This run uses the IHP SG13G2 PDK with a modified .lib file. The gates' delay, capacitance and power values were changed, so the results differ from those of the original IHP SG13G2. The other PDK files (.lef, .gds, wire RC) are unchanged.

<file path="src/rtl/m6502_pkg.sv">
// -----------------------------------------------------------------------------
// m6502_pkg
//
// Definitions shared by the M6502 instruction sequencer and the decode logic.
//   - Sequencer state encoding (FETCH / EXEC).
//   - Width of the one-hot timing vector (t1..t8).
//   - Opcode loaded on reset (NOP).
//   - Indices into the decoder's enable vector, including TIMING_RESET, the
//     enable that tells the sequencer the current step is the last one.
//   - step_to_timing(): maps an execute step number to its one-hot vector.
// -----------------------------------------------------------------------------
package m6502_pkg;

    // Sequencer states. The execute step number is held separately.
    localparam logic [0:0] ST_FETCH = 1'b0;
    localparam logic [0:0] ST_EXEC  = 1'b1;

    // One-hot timing vector width: t1..t8.
    localparam int TIMING_W = 8;

    // Width of the execute step counter (0 = no step, 1..8 = t1..t8).
    localparam int STEP_W = 4;

    // Opcode presented to the decoder after reset.
    localparam logic [7:0] NOP_OPCODE = 8'hEA;

    // Decoder enable-vector indices.
    localparam int EN_COUNT     = 8;
    localparam int TIMING_RESET = 0;
    localparam int PC_INC       = 1;
    localparam int PC_LOAD      = 2;
    localparam int ADDR_LO_LOAD = 3;
    localparam int ADDR_HI_LOAD = 4;
    localparam int ACC_LOAD     = 5;
    localparam int MEM_WRITE    = 6;
    localparam int FLAGS_LOAD   = 7;

    // Step n (1..TIMING_W) maps to bit n-1; step 0 (fetch) maps to all-zero.
    function automatic logic [TIMING_W-1:0] step_to_timing(input logic [STEP_W-1:0] n);
        logic [TIMING_W-1:0] t;
        t = '0;
        for (int i = 0; i < TIMING_W; i++) begin
            if (n == STEP_W'(i + 1)) begin
                t[i] = 1'b1;
            end
        end
        return t;
    endfunction

endpackage

</file>
<file path="src/rtl/seq_perf_counter.sv">
// -----------------------------------------------------------------------------
// seq_perf_counter
//
// 32-bit event counter with synchronous active-low clear. Wraps modulo 2^32.
//
// Ports:
//   clock    in   rising-edge clock
//   clear_n  in   synchronous clear, active low; wins over inc
//   inc      in   add one on this edge
//   count    out  current count
// -----------------------------------------------------------------------------
module seq_perf_counter (
    input  logic        clock,
    input  logic        clear_n,
    input  logic        inc,
    output logic [31:0] count
);

    always_ff @(posedge clock) begin
        if (!clear_n) begin
            count <= 32'h0;
        end else if (inc) begin
            count <= count + 32'd1;
        end
    end

endmodule

</file>
<file path="src/rtl/timing_sequencer.sv">
// -----------------------------------------------------------------------------
// timing_sequencer
//
// Instruction cycle sequencer for the M6502 core. Holds the opcode register and
// the one-hot timing vector consumed by the decoder, and ends each instruction
// when the decoder returns its TIMING_RESET enable. An instruction that is
// still running at step MAX_STEPS is trapped: the sequencer returns to fetch,
// keeps the offending opcode and flags `illegal` for that fetch cycle.
//
// Parameters:
//   MAX_STEPS     last legal execute step (1..8)
//
// Ports:
//   clock         in   rising-edge clock
//   reset         in   synchronous reset, active low
//   ready         in   memory ready; low freezes all sequencer state
//   timing_reset  in   decoder TIMING_RESET enable: current step is the last
//   data_in       in   memory read data (opcode byte during fetch)
//   timing        out  one-hot t1..t8, zero during fetch
//   opcode        out  registered current opcode
//   sync          out  high during the fetch cycle
//   illegal       out  high in the fetch cycle following a timeout trap
//   cycle_count   out  edges with ready high since reset
//   instr_count   out  opcode fetches completed since reset
//
// Build option:
//   SEQ_PERF_COUNT_EN  when defined, cycle_count/instr_count are live counters;
//                      otherwise both are tied to zero and no flops exist.
// -----------------------------------------------------------------------------
module timing_sequencer
    import m6502_pkg::*;
#(
    parameter int MAX_STEPS = 6
) (
    input  logic        clock,
    input  logic        reset,
    input  logic        ready,
    input  logic        timing_reset,
    input  logic [7:0]  data_in,
    output logic [7:0]  timing,
    output logic [7:0]  opcode,
    output logic        sync,
    output logic        illegal,
    output logic [31:0] cycle_count,
    output logic [31:0] instr_count
);

    localparam logic [STEP_W-1:0] LAST_STEP = STEP_W'(MAX_STEPS);

    logic [0:0]          state_q;
    logic [0:0]          state_d;
    logic [STEP_W-1:0]   step_q;
    logic [STEP_W-1:0]   step_d;
    logic [TIMING_W-1:0] timing_q;
    logic [7:0]          opcode_q;
    logic [7:0]          opcode_d;
    logic                trap_q;
    logic                trap_d;

    // Next-state logic. With ready low everything holds, fetch included.
    always_comb begin
        state_d  = state_q;
        step_d   = step_q;
        opcode_d = opcode_q;
        trap_d   = trap_q;
        if (ready) begin
            if (state_q == ST_FETCH) begin
                state_d  = ST_EXEC;
                step_d   = STEP_W'(1);
                opcode_d = data_in;
                trap_d   = 1'b0;
            end else if (timing_reset) begin
                // Normal end of instruction; takes priority over the timeout.
                state_d = ST_FETCH;
                step_d  = '0;
            end else if (step_q < LAST_STEP) begin
                step_d = step_q + STEP_W'(1);
            end else begin
                // Runaway opcode: back to fetch, keep opcode for inspection.
                state_d = ST_FETCH;
                step_d  = '0;
                trap_d  = 1'b1;
            end
        end
    end

    // Timing is registered from the next step so the decoder sees a clean
    // one-hot vector for the whole cycle.
    always_ff @(posedge clock) begin
        if (!reset) begin
            state_q  <= ST_FETCH;
            step_q   <= '0;
            timing_q <= '0;
            opcode_q <= NOP_OPCODE;
            trap_q   <= 1'b0;
        end else begin
            state_q  <= state_d;
            step_q   <= step_d;
            timing_q <= step_to_timing(step_d);
            opcode_q <= opcode_d;
            trap_q   <= trap_d;
        end
    end

    assign timing  = timing_q;
    assign opcode  = opcode_q;
    assign sync    = (state_q == ST_FETCH);
    assign illegal = trap_q & sync;

`ifdef SEQ_PERF_COUNT_EN
    logic fetch_done;

    assign fetch_done = ready && (state_q == ST_FETCH);

    seq_perf_counter u_cycle_counter (
        .clock   (clock),
        .clear_n (reset),
        .inc     (ready),
        .count   (cycle_count)
    );

    seq_perf_counter u_instr_counter (
        .clock   (clock),
        .clear_n (reset),
        .inc     (fetch_done),
        .count   (instr_count)
    );
`else
    assign cycle_count = 32'h0;
    assign instr_count = 32'h0;
`endif

endmodule

</file>
<file path="config.mk">
export PLATFORM = ihp-sg13g2
export DESIGN_NAME = timing_sequencer
export DESIGN_NICKNAME = d
export VERILOG_FILES = /design/src/rtl/m6502_pkg.sv /design/src/rtl/seq_perf_counter.sv /design/src/rtl/timing_sequencer.sv
export SDC_FILE = /design/constraint.sdc
export NUM_CORES = 1
export LEC_CHECK = 0
export BUFFER_PORTS_ARGS = -buffer_cell sg13g2_buf_2
export CORE_MARGIN = 24
export CORE_UTILIZATION = 39
export CTS_CLUSTER_DIAMETER = 150
export DETAILED_ROUTE_END_ITERATION = 7
export GPL_ROUTABILITY_DRIVEN = 0
export LIB_FILES = /design/modified/sg13g2_stdcell_typ_1p20V_25C.lib
export PLACE_DENSITY = 0.83
export SYNTH_ARGS = -nofsm -noshare
export SYNTH_HDL_FRONTEND = slang
export SYNTH_SLANG_ARGS = --single-unit
</file>
<file path="constraint.sdc">
create_clock -name clock -period 0.8 [get_ports clock]
set_input_delay 0.16 -clock clock [delete_from_list [all_inputs] [get_ports clock]]
set_output_delay 0.16 -clock clock [all_outputs]
set_load 0.005 [all_outputs]
</file>
<file path="ihp-sg13g2_excerpts/config.mk">
# Excerpt of ihp-sg13g2/config.mk
# The design's config.mk overrides what is set with ?=.
export DONT_USE_CELLS += \
sg13g2_lgcp_1 \
sg13g2_sighold \
sg13g2_slgcp_1 \
sg13g2_dfrbp_2
export IO_PLACER_V ?= Metal2
export IO_PLACER_H ?= Metal3
export MIN_ROUTING_LAYER    ?= Metal2
export MAX_ROUTING_LAYER    ?= Metal5
</file>
<file path="ihp-sg13g2_excerpts/tech.lef">
# Excerpt of ihp-sg13g2/lef/sg13g2_tech.lef
LAYER Metal2
  TYPE ROUTING ;
  DIRECTION VERTICAL ;
  PITCH 0.48 ;
  WIDTH 0.20 ;
END Metal2
LAYER Metal3
  TYPE ROUTING ;
  DIRECTION HORIZONTAL ;
  PITCH 0.42 ;
  WIDTH 0.20 ;
END Metal3
LAYER Metal4
  TYPE ROUTING ;
  DIRECTION VERTICAL ;
  PITCH 0.48 ;
  WIDTH 0.20 ;
END Metal4
LAYER Metal5
  TYPE ROUTING ;
  DIRECTION HORIZONTAL ;
  PITCH 0.42 ;
  WIDTH 0.20 ;
END Metal5
# Excerpt of ihp-sg13g2/lef/sg13g2_stdcell.lef
SITE CoreSite
  CLASS CORE ;
  SIZE 0.48 BY 3.78 ;
END CoreSite
</file>
<file path="ihp-sg13g2_excerpts/setRC.tcl">
# Excerpt of ihp-sg13g2/setRC.tcl
# Resistance in kohm and capacitance in pF, per um of wire. Final timing uses extracted values instead.
set_layer_rc -layer Metal2 -resistance 2.53519E-03 -capacitance 1.69121E-04
set_layer_rc -layer Metal3 -resistance 1.54329E-03 -capacitance 1.82832E-04
set_layer_rc -layer Metal4 -resistance 6.31424E-04 -capacitance 1.66454E-04
set_layer_rc -layer Metal5 -resistance 6.84051E-04 -capacitance 8.57431E-05
set_wire_rc -signal -resistance 2.07259E-03 -capacitance 1.73072E-04
set_wire_rc -clock -resistance 2.48603E-03 -capacitance 1.44812E-04
</file>
<file path="ihp-sg13g2_excerpts/modified/cells.lib">
/* modified .lib: these are not the original PDK's values */
/* Excerpt of the modified library that the flow read. Cells: for some kinds of gate, the type with
   the most total area after synthesis of run 1. It also covers part of the worst setup path after
   synthesis of run 1. Some of that path's arcs have their delay table, with only the index points
   near the path's slews and loads. Where several tables fit an arc's edges, the slowest sets its
   delay; tables that set no delay on this path are left out. Further tables are examples, with
   their first few index points only. Everything else is left out. */
/* /design/modified/sg13g2_stdcell_typ_1p20V_25C.lib (modified) */
library (sg13g2_stdcell_typ_1p20V_25C) {
  delay_model : table_lookup;
  capacitive_load_unit (1,pf);
  leakage_power_unit : "1pW";
  time_unit : "1ns";
  voltage_unit : "1V";
  nom_voltage : 1.2;
  power_lut_template (POWER_7x7ds1) {
    variable_1 : input_transition_time;
    variable_2 : total_output_net_capacitance;
  }
  lu_table_template (TIMING_DELAY_7x7ds1) {
    variable_1 : input_net_transition;
    variable_2 : total_output_net_capacitance;
  }
  power_lut_template (passive_POWER_7x1ds1) {
    variable_1 : input_transition_time;
  }
  cell (sg13g2_a21oi_1) {
    area : 9.072;
    cell_leakage_power : 192.321;
    pin (Y) {
      direction : "output";
      function : "!((A1*A2)+B1)";
      timing () {
        related_pin : "B1";
        timing_sense : negative_unate;
        timing_type : combinational;
        when : "(A1 * !A2)";
        cell_rise (TIMING_DELAY_7x7ds1) {
          index_1 ("0.0186, 0.0966");
          index_2 ("0.001, 0.0234");
          values ( \
            "0.0362865, 0.145863", \
            "0.0586088, 0.174758" \
          );
        }
      }
    }
    pin (A1) {
      direction : "input";
      capacitance : 0.00277281;
    }
    pin (A2) {
      direction : "input";
      capacitance : 0.00280553;
    }
    pin (B1) {
      direction : "input";
      capacitance : 0.00264803;
    }
  }
  cell (sg13g2_a221oi_1) {
    area : 14.5152;
    pin (Y) {
      direction : "output";
      function : "!((A1*A2)+(B1*B2)+C1)";
      timing () {
        related_pin : "A1";
        timing_sense : negative_unate;
        timing_type : combinational;
        when : "(A2 * B1 * !B2 * !C1)";
        cell_rise (TIMING_DELAY_7x7ds1) {
          index_1 ("0.0186, 0.0966");
          index_2 ("0.001, 0.0234");
          values ( \
            "0.0875678, 0.252027", \
            "0.110812, 0.276996" \
          );
        }
      }
    }
    pin (A1) {
      direction : "input";
      capacitance : 0.00272923;
    }
    pin (A2) {
      direction : "input";
      capacitance : 0.00276227;
    }
    pin (B1) {
      direction : "input";
      capacitance : 0.00269057;
    }
    pin (B2) {
      direction : "input";
      capacitance : 0.00277894;
    }
    pin (C1) {
      direction : "input";
      capacitance : 0.00262743;
    }
  }
  cell (sg13g2_and2_1) {
    area : 9.072;
    cell_leakage_power : 244.946;
    pin (X) {
      direction : "output";
      function : "(A*B)";
      timing () {
        related_pin : "A";
        timing_sense : positive_unate;
        timing_type : combinational;
        cell_rise (TIMING_DELAY_7x7ds1) {
          index_1 ("0.0186, 0.0966, 0.174");
          index_2 ("0.001, 0.0234");
          values ( \
            "0.0411044, 0.0837508", \
            "0.0610621, 0.104312", \
            "0.0741588, 0.117921" \
          );
        }
      }
    }
    pin (A) {
      direction : "input";
      capacitance : 0.00175437;
    }
    pin (B) {
      direction : "input";
      capacitance : 0.00174992;
    }
  }
  cell (sg13g2_buf_1) {
    area : 7.2576;
    cell_leakage_power : 220.634;
    pin (X) {
      direction : "output";
      function : "A";
      internal_power () {
        related_pin : "A";
        rise_power (POWER_7x7ds1) {
          index_1 ("0.0186, 0.0966");
          index_2 ("0.001, 0.0234, 0.039");
          values ( \
            "0.00508583, 0.00545073, 0.00544136", \
            "0.00484431, 0.00514341, 0.00521176" \
          );
        }
      }
    }
    pin (A) {
      direction : "input";
      capacitance : 0.00203705;
    }
  }
  cell (sg13g2_buf_8) {
    area : 23.5872;
    pin (X) {
      direction : "output";
      function : "A";
      timing () {
        related_pin : "A";
        timing_sense : positive_unate;
        timing_type : combinational;
        cell_fall (TIMING_DELAY_7x7ds1) {
          index_1 ("0.0186, 0.0966");
          index_2 ("0.001, 0.1872, 0.312");
          values ( \
            "0.0630408, 0.128584, 0.164302", \
            "0.100198, 0.166951, 0.202729" \
          );
        }
      }
    }
    pin (A) {
      direction : "input";
      capacitance : 0.0077092;
    }
  }
  cell (sg13g2_dfrbpq_1) {
    area : 48.9888;
    cell_leakage_power : 985.296;
    pin (Q) {
      direction : "output";
      function : "IQ";
      timing () {
        related_pin : "CLK";
        timing_sense : non_unate;
        timing_type : rising_edge;
        cell_rise (TIMING_DELAY_7x7ds1) {
          index_1 ("0.0186, 0.0966");
          index_2 ("0.001, 0.0234");
          values ( \
            "0.132865, 0.188323", \
            "0.164801, 0.220747" \
          );
        }
      }
    }
    pin (CLK) {
      direction : "input";
      capacitance : 0.00229883;
      internal_power () {
        rise_power (passive_POWER_7x1ds1) {
          index_1 ("0.0186, 0.0966, 0.174");
          values ( \
            "0.0145818, 0.0140719, 0.0141067" \
          );
        }
      }
    }
    pin (D) {
      direction : "input";
      capacitance : 0.00117828;
    }
    pin (RESET_B) {
      direction : "input";
      capacitance : 0.00422193;
    }
    ff (IQ,IQN) {
      clear : "RESET_B'";
      clocked_on : "CLK";
      next_state : "D";
    }
  }
  cell (sg13g2_inv_1) {
    area : 5.4432;
    cell_leakage_power : 120.966;
    pin (Y) {
      direction : "output";
      function : "!(A)";
      timing () {
        related_pin : "A";
        timing_sense : negative_unate;
        timing_type : combinational;
        cell_rise (TIMING_DELAY_7x7ds1) {
          index_1 ("0.0186, 0.0966");
          index_2 ("0.001, 0.0234");
          values ( \
            "0.0150122, 0.0619747", \
            "0.0290784, 0.0929867" \
          );
        }
      }
    }
    pin (A) {
      direction : "input";
      capacitance : 0.00215059;
    }
  }
  cell (sg13g2_nand2_1) {
    area : 7.2576;
    cell_leakage_power : 206.364;
    pin (Y) {
      direction : "output";
      function : "!(A*B)";
      internal_power () {
        related_pin : "B";
        rise_power (POWER_7x7ds1) {
          index_1 ("0.0186, 0.0966, 0.174");
          index_2 ("0.001, 0.0234, 0.039");
          values ( \
            "0.00243605, 0.0026203, 0.00258948", \
            "0.00224554, 0.0024503, 0.00245679", \
            "0.00239083, 0.00237329, 0.00241963" \
          );
        }
      }
    }
    pin (A) {
      direction : "input";
      capacitance : 0.00187585;
    }
    pin (B) {
      direction : "input";
      capacitance : 0.00193578;
    }
  }
  cell (sg13g2_nand3b_1) {
    area : 12.7008;
    pin (Y) {
      direction : "output";
      function : "!(!A_N*B*C)";
      timing () {
        related_pin : "C";
        timing_sense : negative_unate;
        timing_type : combinational;
        cell_fall (TIMING_DELAY_7x7ds1) {
          index_1 ("0.0186, 0.0966");
          index_2 ("0.001, 0.0234");
          values ( \
            "0.0409596, 0.133491", \
            "0.0579508, 0.154327" \
          );
        }
      }
    }
    pin (A_N) {
      direction : "input";
      capacitance : 0.00144466;
    }
    pin (B) {
      direction : "input";
      capacitance : 0.00193251;
    }
    pin (C) {
      direction : "input";
      capacitance : 0.0019434;
    }
  }
  cell (sg13g2_nor2_1) {
    area : 7.2576;
    cell_leakage_power : 118.581;
    pin (Y) {
      direction : "output";
      function : "!(A+B)";
      timing () {
        related_pin : "A";
        timing_sense : negative_unate;
        timing_type : combinational;
        cell_rise (TIMING_DELAY_7x7ds1) {
          index_1 ("0.0186, 0.0966, 0.174");
          index_2 ("0.001, 0.0234, 0.039");
          values ( \
            "0.0243298, 0.100292, 0.152364", \
            "0.0380541, 0.118343, 0.17059", \
            "0.0455114, 0.134094, 0.187007" \
          );
        }
      }
    }
    pin (A) {
      direction : "input";
      capacitance : 0.00228051;
    }
    pin (B) {
      direction : "input";
      capacitance : 0.00218929;
    }
  }
  cell (sg13g2_o21ai_1) {
    area : 9.072;
    cell_leakage_power : 253.28;
    pin (Y) {
      direction : "output";
      function : "!((A1+A2)*B1)";
      timing () {
        related_pin : "A1";
        timing_sense : negative_unate;
        timing_type : combinational;
        cell_rise (TIMING_DELAY_7x7ds1) {
          index_1 ("0.0186, 0.0966");
          index_2 ("0.001, 0.0234, 0.039");
          values ( \
            "0.0407733, 0.136412, 0.2019", \
            "0.0581625, 0.15618, 0.22184" \
          );
        }
      }
    }
    pin (A1) {
      direction : "input";
      capacitance : 0.00273096;
    }
    pin (A2) {
      direction : "input";
      capacitance : 0.00270589;
    }
    pin (B1) {
      direction : "input";
      capacitance : 0.0025998;
    }
  }
  cell (sg13g2_tiehi) {
    area : 7.2576;
    cell_leakage_power : 103.358;
    pin (L_HI) {
      direction : "output";
      function : "1";
    }
  }
}
</file>
Results with the modified .lib:
=== The excerpt's cells in the synthesized netlist of run 1 ===
{| class="wikitable"
|+ Instances and area
! cell type !! count !! total area (sq um)
|-
| dfrbpq_1 || 22 || 1077.8
|-
| buf_1 || 64 || 464.5
|-
| nand2_1 || 21 || 152.4
|-
| a21oi_1 || 8 || 72.6
|-
| nor2_1 || 9 || 65.3
|-
| and2_1 || 7 || 63.5
|-
| o21ai_1 || 6 || 54.4
|-
| buf_8 || 2 || 47.2
|-
| inv_1 || 6 || 32.7
|-
| a221oi_1 || 2 || 29.0
|-
| nand3b_1 || 2 || 25.4
|-
| tiehi || 1 || 7.3
|-
| other types (11) || 24 || 232.2
|-
| total || 174 || 2324.2
|}

=== Slew, load and delay along the worst setup path after synthesis of run 1 ===
No wires, ideal clock.

* Kind: input-to-reg
* Arrival at the input port: 0.1600 ns

{| class="wikitable"
|+ Arc by arc
! cell type !! timing arc !! transitions !! input slew (ns) !! load (pF) !! cell delay (ns) !! output arrival (ns)
|-
| buf_8 || A to X || fall to fall || 0.0000 || 0.0225 || 0.0617 || 0.2217
|-
| a221oi_1 || A1 to Y || fall to rise || 0.0234 || 0.0038 || 0.1094 || 0.3311
|-
| nand3b_1 || C to Y || rise to fall || 0.0960 || 0.0093 || 0.0935 || 0.4246
|-
| a21oi_1 || B1 to Y || fall to rise || 0.0722 || 0.0012 || 0.0525 || 0.4771
|}

* Arrival: 0.4771 ns
* Data required time: 0.6967 ns
* Path slack: 0.2196 ns

Results with the modified .lib:
==> reports/metrics.csv, run 1 <==
metric;value;unit
status;complete, no violations;
drive_gt1_share;15.9;%
placed_area;2710;µm²
grt_max_degree;9;
synthTopCellsByArea;dfrbpq_1, buf_1, nand2_1;
cap_viol_max_count;0;
place_inst;225;
worst_slack;113;ps
power.density;951;nW/µm²
grt.overflow.total;0;
hold_ws;106;ps
ys_types;23;
postCtsSetupBuffers;0;
ys_warn_count;1;
num_vias;961;
finalPower;2.67;mW
cts_root_buffer;buf_4;
n_antenna_cell;0;
place.port_buffers;29;
path_class;reg -> reg;
synth_top_flop_cell;dfrbpq_1;
nets;244;
clock_path_buffers;2;
hp-class;in -> reg;
drtAntennaViolNets;0;
drt_iter0_drc;92;
rsz0062_at_grt;false;
clock_latency;180;ps
fillers;335;
drv_slew;0;
dp_hpwl;4720;µm
cts_buffers;5;
ir_drop;5820;µV
p_leak;320;nW
grt_pass1_wl;7520;µm
cp_data_arrival_time;770;ps
final_cells;232;
fin_skew;2.82;ps
syn_area;2320;µm²
syn2layout_area_growth;20.7;%
start_util;42.1;%
die_x;125;µm
antenna_found_initial;0;
critPathMaxFanout;7;
wl_metal2;2680;µm
finalHoldViolCount;0;
avgViaCountPerCell;4.14;
drc;0;
syn_area_per_cell;13.4;µm²
crit_required;880;ps
fmax;1.46;GHz
die_h;125;µm
place_ws;97.8;ps
yosys.area.top_type_share;46.4;%
cts_tree;built;
wl_metal4;71;µm
wl_metal3;2600;µm
yosysSeqAreaShare;46.4;%
dieArea;15700;µm²
rows;19;
io_pins;94;
yosysMostFrequentCell;buf_1;
post-route-min-period;687;ps
setup_viol;0;
utilization;50.9;%
yosysTopAreaCell;dfrbpq_1;
coreArea;5520;µm²
ys_ff_latch;22;
grt_usage;4.67;%
htreeDepth;2;
critPathLaunchType;register;
syn_inst;174;
clkTransAtPathRegs;40;ps
final_area;2810;µm²
crit_path_end_kind;register;
tightest_slew;140;ps
wirelength;5350;µm
dr.pass1.iters;4;
grt_pass1_vias;1024;
nWellTaps;0;
fanout_violations;0;
cts.sink_count;22;
synth_top_cells_by_count;buf_1, dfrbpq_1, nand2_1;
fin_tns_setup;0;ps
cts_hold_buffers;0;
finalCritPeriodShare;85.8;%
slew_headroom;94.4;%
post_cts_resized;0;
rrSetupSlack;110;ps
wl_per_cell;23.1;µm
[power by group]
group          total, mW  internal (mW)  switching, mW
combinational      0.199         0.0678          0.131
sequential          2.01           2.00         0.0150
clock              0.456          0.246          0.209
[routing by layer]
layer   share of wire, %  up-vias  global-route usage, %
Metal1                 -      543                      -
Metal2                50      401                   11.0
Metal3                49       17                   7.99
Metal4               1.3        0                      0
Metal5                 0        -                      0
[cells by family after synthesis]
kind of cell	share of synthesized area [%]
other cells	0.625
simple gates	21.1
buf+inv	23.7
compound gates	8.19
flops	46.4
[placed cells by master, fill, tap and decap left out]
cell       n
and2_1     7
dfrbpq_1  22
and3_1     1
tielo     64
a22oi_1    2
buf_2     31
a221oi_1   2
nor3_1     3
a21o_1     1
tiehi     22
and4_1     1
inv_1      6
nor2_1     9
nand3_1    8
nor2b_1    3
nand3b_1   2
nand2b_1   2
nand2_1   21
buf_1      4
a21oi_1    8
buf_4      5
inv_2      1
o21ai_1    6
nor4_1     1
[worst paths after layout]
kind / cells past startpoint / end / from
max: 4 / timing[3] / step_q[0]
min: 2 / opcode[1] / reset
max reg2reg: 4 / timing[3] / step_q[0]
min reg2reg: 2 / opcode[4] / opcode[4]
[cell type report]
type	count	area [µm²]	share of cell area, %
multi-input combinational	77	680	24.3
inverter	7	39.9	1.42
sequential	22	1080	38.4
timing repair buffer	33	292	10.4
tie	86	624	22.3
clock buffer	7	90.7	3.23
[sequential cells by signal, summed over array words and instances, names as in the netlist]
name and flops:
timing 8, step_q 4, state_q 1, trap_q 1
opcode 8
[worst max-delay path, cell delays in order (launching register included)]
cell	delay (ps)
dfrbpq_1	200
nand3_1	70
a221oi_1	120
nand3b_1	120
a21oi_1	70
(Power assumes the default switching activity.)
==> inputs of run 2 (changes only) <==
--- a/config.mk
+++ b/config.mk
@@ -5,6 +5,7 @@
 export SDC_FILE = /design/constraint.sdc
 export NUM_CORES = 1
 export LEC_CHECK = 0
+export ABC_CLOCK_PERIOD_IN_PS = 800
 export BUFFER_PORTS_ARGS = -buffer_cell sg13g2_buf_2
 export CORE_MARGIN = 24
 export CORE_UTILIZATION = 39
==> constraint.sdc (replaced) <==
create_clock -name clock -period 0.8 [get_ports clock]
set_input_delay 0 -clock clock [delete_from_list [all_inputs] [get_ports clock]]
set_output_delay 0 -clock clock [all_outputs]
set_load 0.005 [all_outputs]
Results with the modified .lib:
==> run 2 against run 1 <==
  * First-iteration DRC count down 21%
  * Via count up 17%
  * Worst hold slack better by 130 ps
  * Clock power down 1%
  * Global-route usage up 0.46 points
  * Clock skew up 2.6 ps
  * Final cell count up 4.7%
  * Sequential share of layout area down 2.3 points
  * Utilization up 3.3 points
  * Non-clock buffer count up 11
  * Register-to-register slack about the same
  * Count of clock-buffer cells in the layout unchanged
  * Critical path type is now in -> reg
  * Largest power group unchanged
  * Highest routed layer is now Metal5
==> reports/metrics.csv, run 2 (synthesized netlist as in run 1, its figures left out) <==
metric;value;unit
status;complete, no violations;
nets;255;
tightest_slew;149;ps
post_cts_resized;0;
cp.buffers_inverters;2;
critPathMaxFanout;8;
clock_latency;180;ps
dieArea;15700;µm²
coreArea;5520;µm²
finalHoldViolCount;0;
nWellTaps;0;
drc;0;
crit_required;880;ps
final_area;2980;µm²
final_cell_mix;tielo, buf_2, dfrbpq_1, tiehi, nand2_1;
syn2layout_area_growth;28.4;%
drv_slew;0;
wl_metal3;2650;µm
die_x;125;µm
dr.pass1.iters;4;
path_cells;dlygate4sd3_1 > buf_2 > nand3_1 > a221oi_1 > nand3b_1 > a21oi_1;
critPathLaunchType;input port;
path_class;in -> reg;
wl_metal4;422;µm
fin_tns_setup;0;ps
io_pins;94;
finalCritPeriodShare;91.8;%
wirelength;5840;µm
htreeDepth;2;
cts.sink_count;22;
rsz0062_at_grt;false;
drtAntennaViolNets;0;
cts_root_buffer;buf_4;
p_leak;310;nW
fmax;1.36;GHz
grt_pass1_vias;1112;
ir_drop;6120;µV
start_util;42.1;%
fin_skew;5.40;ps
grt_pass1_wl;8410;µm
fanout_violations;0;
rows;19;
critical_path.max_stage_delay;350;ps
clkTransAtPathRegs;40;ps
grt_usage;5.13;%
drive_gt1_share;15.2;%
cts_hold_buffers;11;
place.port_buffers;29;
hp-class;reg -> reg;
placed_area;2710;µm²
die_h;125;µm
setup_viol;0;
cp_top_family;buffers and inverters;
n_antenna_cell;0;
fillers;321;
slew_headroom;94.1;%
avgViaCountPerCell;4.63;
power.density;904;nW/µm²
post-route-min-period;734;ps
num_vias;1125;
final_common_cell;tielo;
dp_hpwl;4760;µm
postCtsSetupBuffers;0;
crit_slowest_cell;dlygate4sd3_1;
crit_path_end_kind;register;
cts_buffers;5;
clock_path_buffers;2;
cap_viol_max_count;0;
cts_tree;built;
finalPower;2.70;mW
grt.overflow.total;0;
cp_data_arrival_time;810;ps
grt_max_degree;9;
wl_per_cell;24.0;µm
drt_iter0_drc;73;
antenna_found_initial;0;
wl_metal2;2740;µm
==> run 2: cell types whose count changed in the layout (fill, tap and decap cells not counted), sizes merged <==
cell / delta
dlygate4sd3: +11
==> run 2: worst paths after layout <==
check	from	depth (start not counted)	to	slack, ps
worst min-delay path	opcode[6]	2	opcode[6]	240
worst max register to register	step_q[0]	4	timing[3]	120
worst min register to register	opcode[6]	2	opcode[6]	240
worst max-delay path	ready	6	timing[3]	70
==> run 2: layout make-up <==
type | count | area, µm² | area share [%]
multi-input combinational | 77 | 680 | 22.8
sequential | 22 | 1080 | 36.1
inverter | 7 | 39.9 | 1.34
clock buffer | 7 | 90.7 | 3.04
timing repair buffer | 44 | 472 | 15.8
tie | 86 | 624 | 20.9
==> run 2: power breakdown <==
part | internal (mW) | switching (mW) | total (mW)
clock network | 0.246 | 0.205 | 0.451
logic | 0.0933 | 0.140 | 0.233
registers | 2.00 | 0.0157 | 2.01
total | 2.34 | 0.360 | 2.70
==> run 2: per-stage QoR <==
stage,hold slack (ps),worst slack [ps],utilization (%),cells
3_3_place_gp,140,181,49.2,225
2_1_floorplan,76.6,222,-,258
6_report,238,65.6,54.1,243
5_1_grt,257,26.4,54.1,243
4_1_cts,239,85.5,54.1,243
3_5_place_dp,142,154,49.2,225
==> run 2: worst min-delay path: cells and delay by family (launching register included) <==
family           cells  cell delay, ps
AND/OR/NAND/NOR      2              60
flip-flops           1             150
==> run 2: layer usage <==
layer	track usage, %	vias up	share of wire, %
Metal1	-	565	-
Metal2	12.7	488	47
Metal4	0.0296	4	7.2
Metal5	0	-	0.46
Metal3	8.29	68	45
==> inputs of run 3 (changes only) <==
--- a/config.mk
+++ b/config.mk
@@ -8,12 +8,12 @@
 export ABC_CLOCK_PERIOD_IN_PS = 800
 export BUFFER_PORTS_ARGS = -buffer_cell sg13g2_buf_2
 export CORE_MARGIN = 24
-export CORE_UTILIZATION = 39
+export CORE_UTILIZATION = 40
 export CTS_CLUSTER_DIAMETER = 150
 export DETAILED_ROUTE_END_ITERATION = 7
 export GPL_ROUTABILITY_DRIVEN = 0
 export LIB_FILES = /design/modified/sg13g2_stdcell_typ_1p20V_25C.lib
-export PLACE_DENSITY = 0.83
+export PLACE_DENSITY = 0.85
 export SYNTH_ARGS = -nofsm -noshare
 export SYNTH_HDL_FRONTEND = slang
 export SYNTH_SLANG_ARGS = --single-unit
Results with the modified .lib:
==> run 3 against run 2 <==
  * Power down 0.37%
  * Global-route usage down 0.091 points
  * Final cell count down 0.41%
  * Clock power down 1%
  * Non-clock buffer count down 1
  * Cell area down 0.49%
  * Setup slack better by 4.3 ps
  * Highest routed layer is now Metal4
==> reports/metrics.csv, run 3 (synthesized netlist as in run 1, its figures left out) <==
metric;value;unit
status;complete, no violations;
comb_power_share;8.5;%
fillers;309;
grt_max_degree;9;
postCtsSetupBuffers;0;
io_pins;94;
cts.sink_count;22;
antenna_found_initial;0;
drt_iter0_drc;80;
wirelength;5660;µm
num_vias;1052;
cp_data_arrival_time;810;ps
critPathMaxFanout;7;
crit_required;880;ps
clock_power_share;16.6;%
ir_drop;6530;µV
start_util;42.7;%
htreeDepth;2;
place_inst;225;
final_cells;242;
die_h;124;µm
crit_path_end_kind;register;
cts_root_buffer;buf_4;
wl_per_cell;23.4;µm
grt_pass1_vias;1075;
avgViaCountPerCell;4.35;
p_leak;305;nW
finalCritPeriodShare;91.3;%
setup_viol;0;
final_common_cell;tielo;
slew_headroom;94.4;%
post-route-min-period;730;ps
hp-class;in -> reg;
cts_buffers;5;
cts_tree;built;
finalHoldViolCount;0;
nWellTaps;0;
syn2layout_area_growth;27.8;%
tightest_slew;140;ps
drv_slew;0;
grt_usage;5.04;%
clkTransAtPathRegs;40;ps
dieArea;15400;µm²
intPower;2.34;mW
place.port_buffers;29;
coreArea;5450;µm²
n_antenna_cell;0;
utilization;54.5;%
power.density;905;nW/µm²
critPathLaunchType;input port;
drc;0;
rsz0062_at_grt;false;
dr.pass1.iters;4;
place_ws;148;ps
clock_latency;180;ps
die_x;124;µm
drive_gt1_share;15.7;%
final_cell_mix;tielo, buf_2, dfrbpq_1, tiehi, nand2_1;
grt.overflow.total;0;
switching_power;352;µW
worst_slack;69.8;ps
grt_pass1_wl;8140;µm
p_sw_share;13.1;%
drtAntennaViolNets;0;
rows;19;
dp_hpwl;4710;µm
sequentialPowerShare;74.9;%
fin_tns_setup;0;ps
path_class;in -> reg;
fin_skew;4.87;ps
fanout_violations;0;
fmax;1.37;GHz
clock_path_buffers;2;
nets;254;
cap_viol_max_count;0;
## run 3: cell types whose count changed in the layout (fill, tap and decap cells not counted)
| cell | before | now |
|---|---|---|
| buf_2 | 31 | 32 |
| dlygate4sd3_1 | 11 | 10 |
| buf_1 | 4 | 3 |
## run 3: final timing paths
check	start	endpoint	slack [ps]	depth (start not counted)
setup reg to reg	step_q[2]	timing[3]	140	4
hold reg to reg	opcode[6]	opcode[6]	230	2
setup / recovery	ready	opcode[0]	70	7
hold / removal	timing_reset	trap_q	10	3
## run 3: what timing repair did
action | CTS | global route
hold endpoints to repair | 11 | 0
hold buffers | 10 | 0
resized for setup | 0 | 0
## run 3: layer usage
layer / up-vias / GRT usage (%) / wire length [µm]
Metal1: 566 / - / -
Metal2: 453 / 12.9 / 2990
Metal3: 33 / 7.87 / 2500
Metal4: 0 / 0 / 175
Metal5: - / 0 / 0
## run 3: layout make-up
cell class | count | area [µm²] | share of cell area [%]
clock buffer | 7 | 90.7 | 3.05
inverter | 7 | 39.9 | 1.34
multi-input combinational | 77 | 680 | 22.9
sequential | 22 | 1080 | 36.3
tie | 86 | 624 | 21.0
timing repair buffer | 43 | 457 | 15.4
## run 3: per-stage QoR
| step | total power [mW] | cell area (µm²) | hold slack, ps |
|---|---|---|---|
| 2_1_floorplan | 2.20 | 2930 | 76.6 |
| 3_3_place_gp | 2.21 | 2720 | 143 |
| 3_5_place_dp | 2.21 | 2720 | 145 |
| 4_1_cts | 2.68 | 2970 | 4.70 |
| 5_1_grt | 2.78 | 2970 | 15.0 |
| 6_report | 2.69 | 2970 | 14.2 |
## run 3: power by group through the flow
stage / Combinational [mW] / Sequential, mW / Clock (mW)
final: 0.229 / 2.01 / 0.446
after detailed placement: 0.177 / 2.03 / 0
after CTS: 0.204 / 2.01 / 0.461
after floorplan: 0.168 / 2.03 / 0
after global placement: 0.175 / 2.03 / 0
after global routing: 0.267 / 2.01 / 0.504
## run 3: worst max-delay path: stages
cell and delay, ps:
dlygate4sd3_1 360, buf_2 100, buf_2 100, nand2_1 60, buf_1 100, nand2_1 40
a21oi_1 60
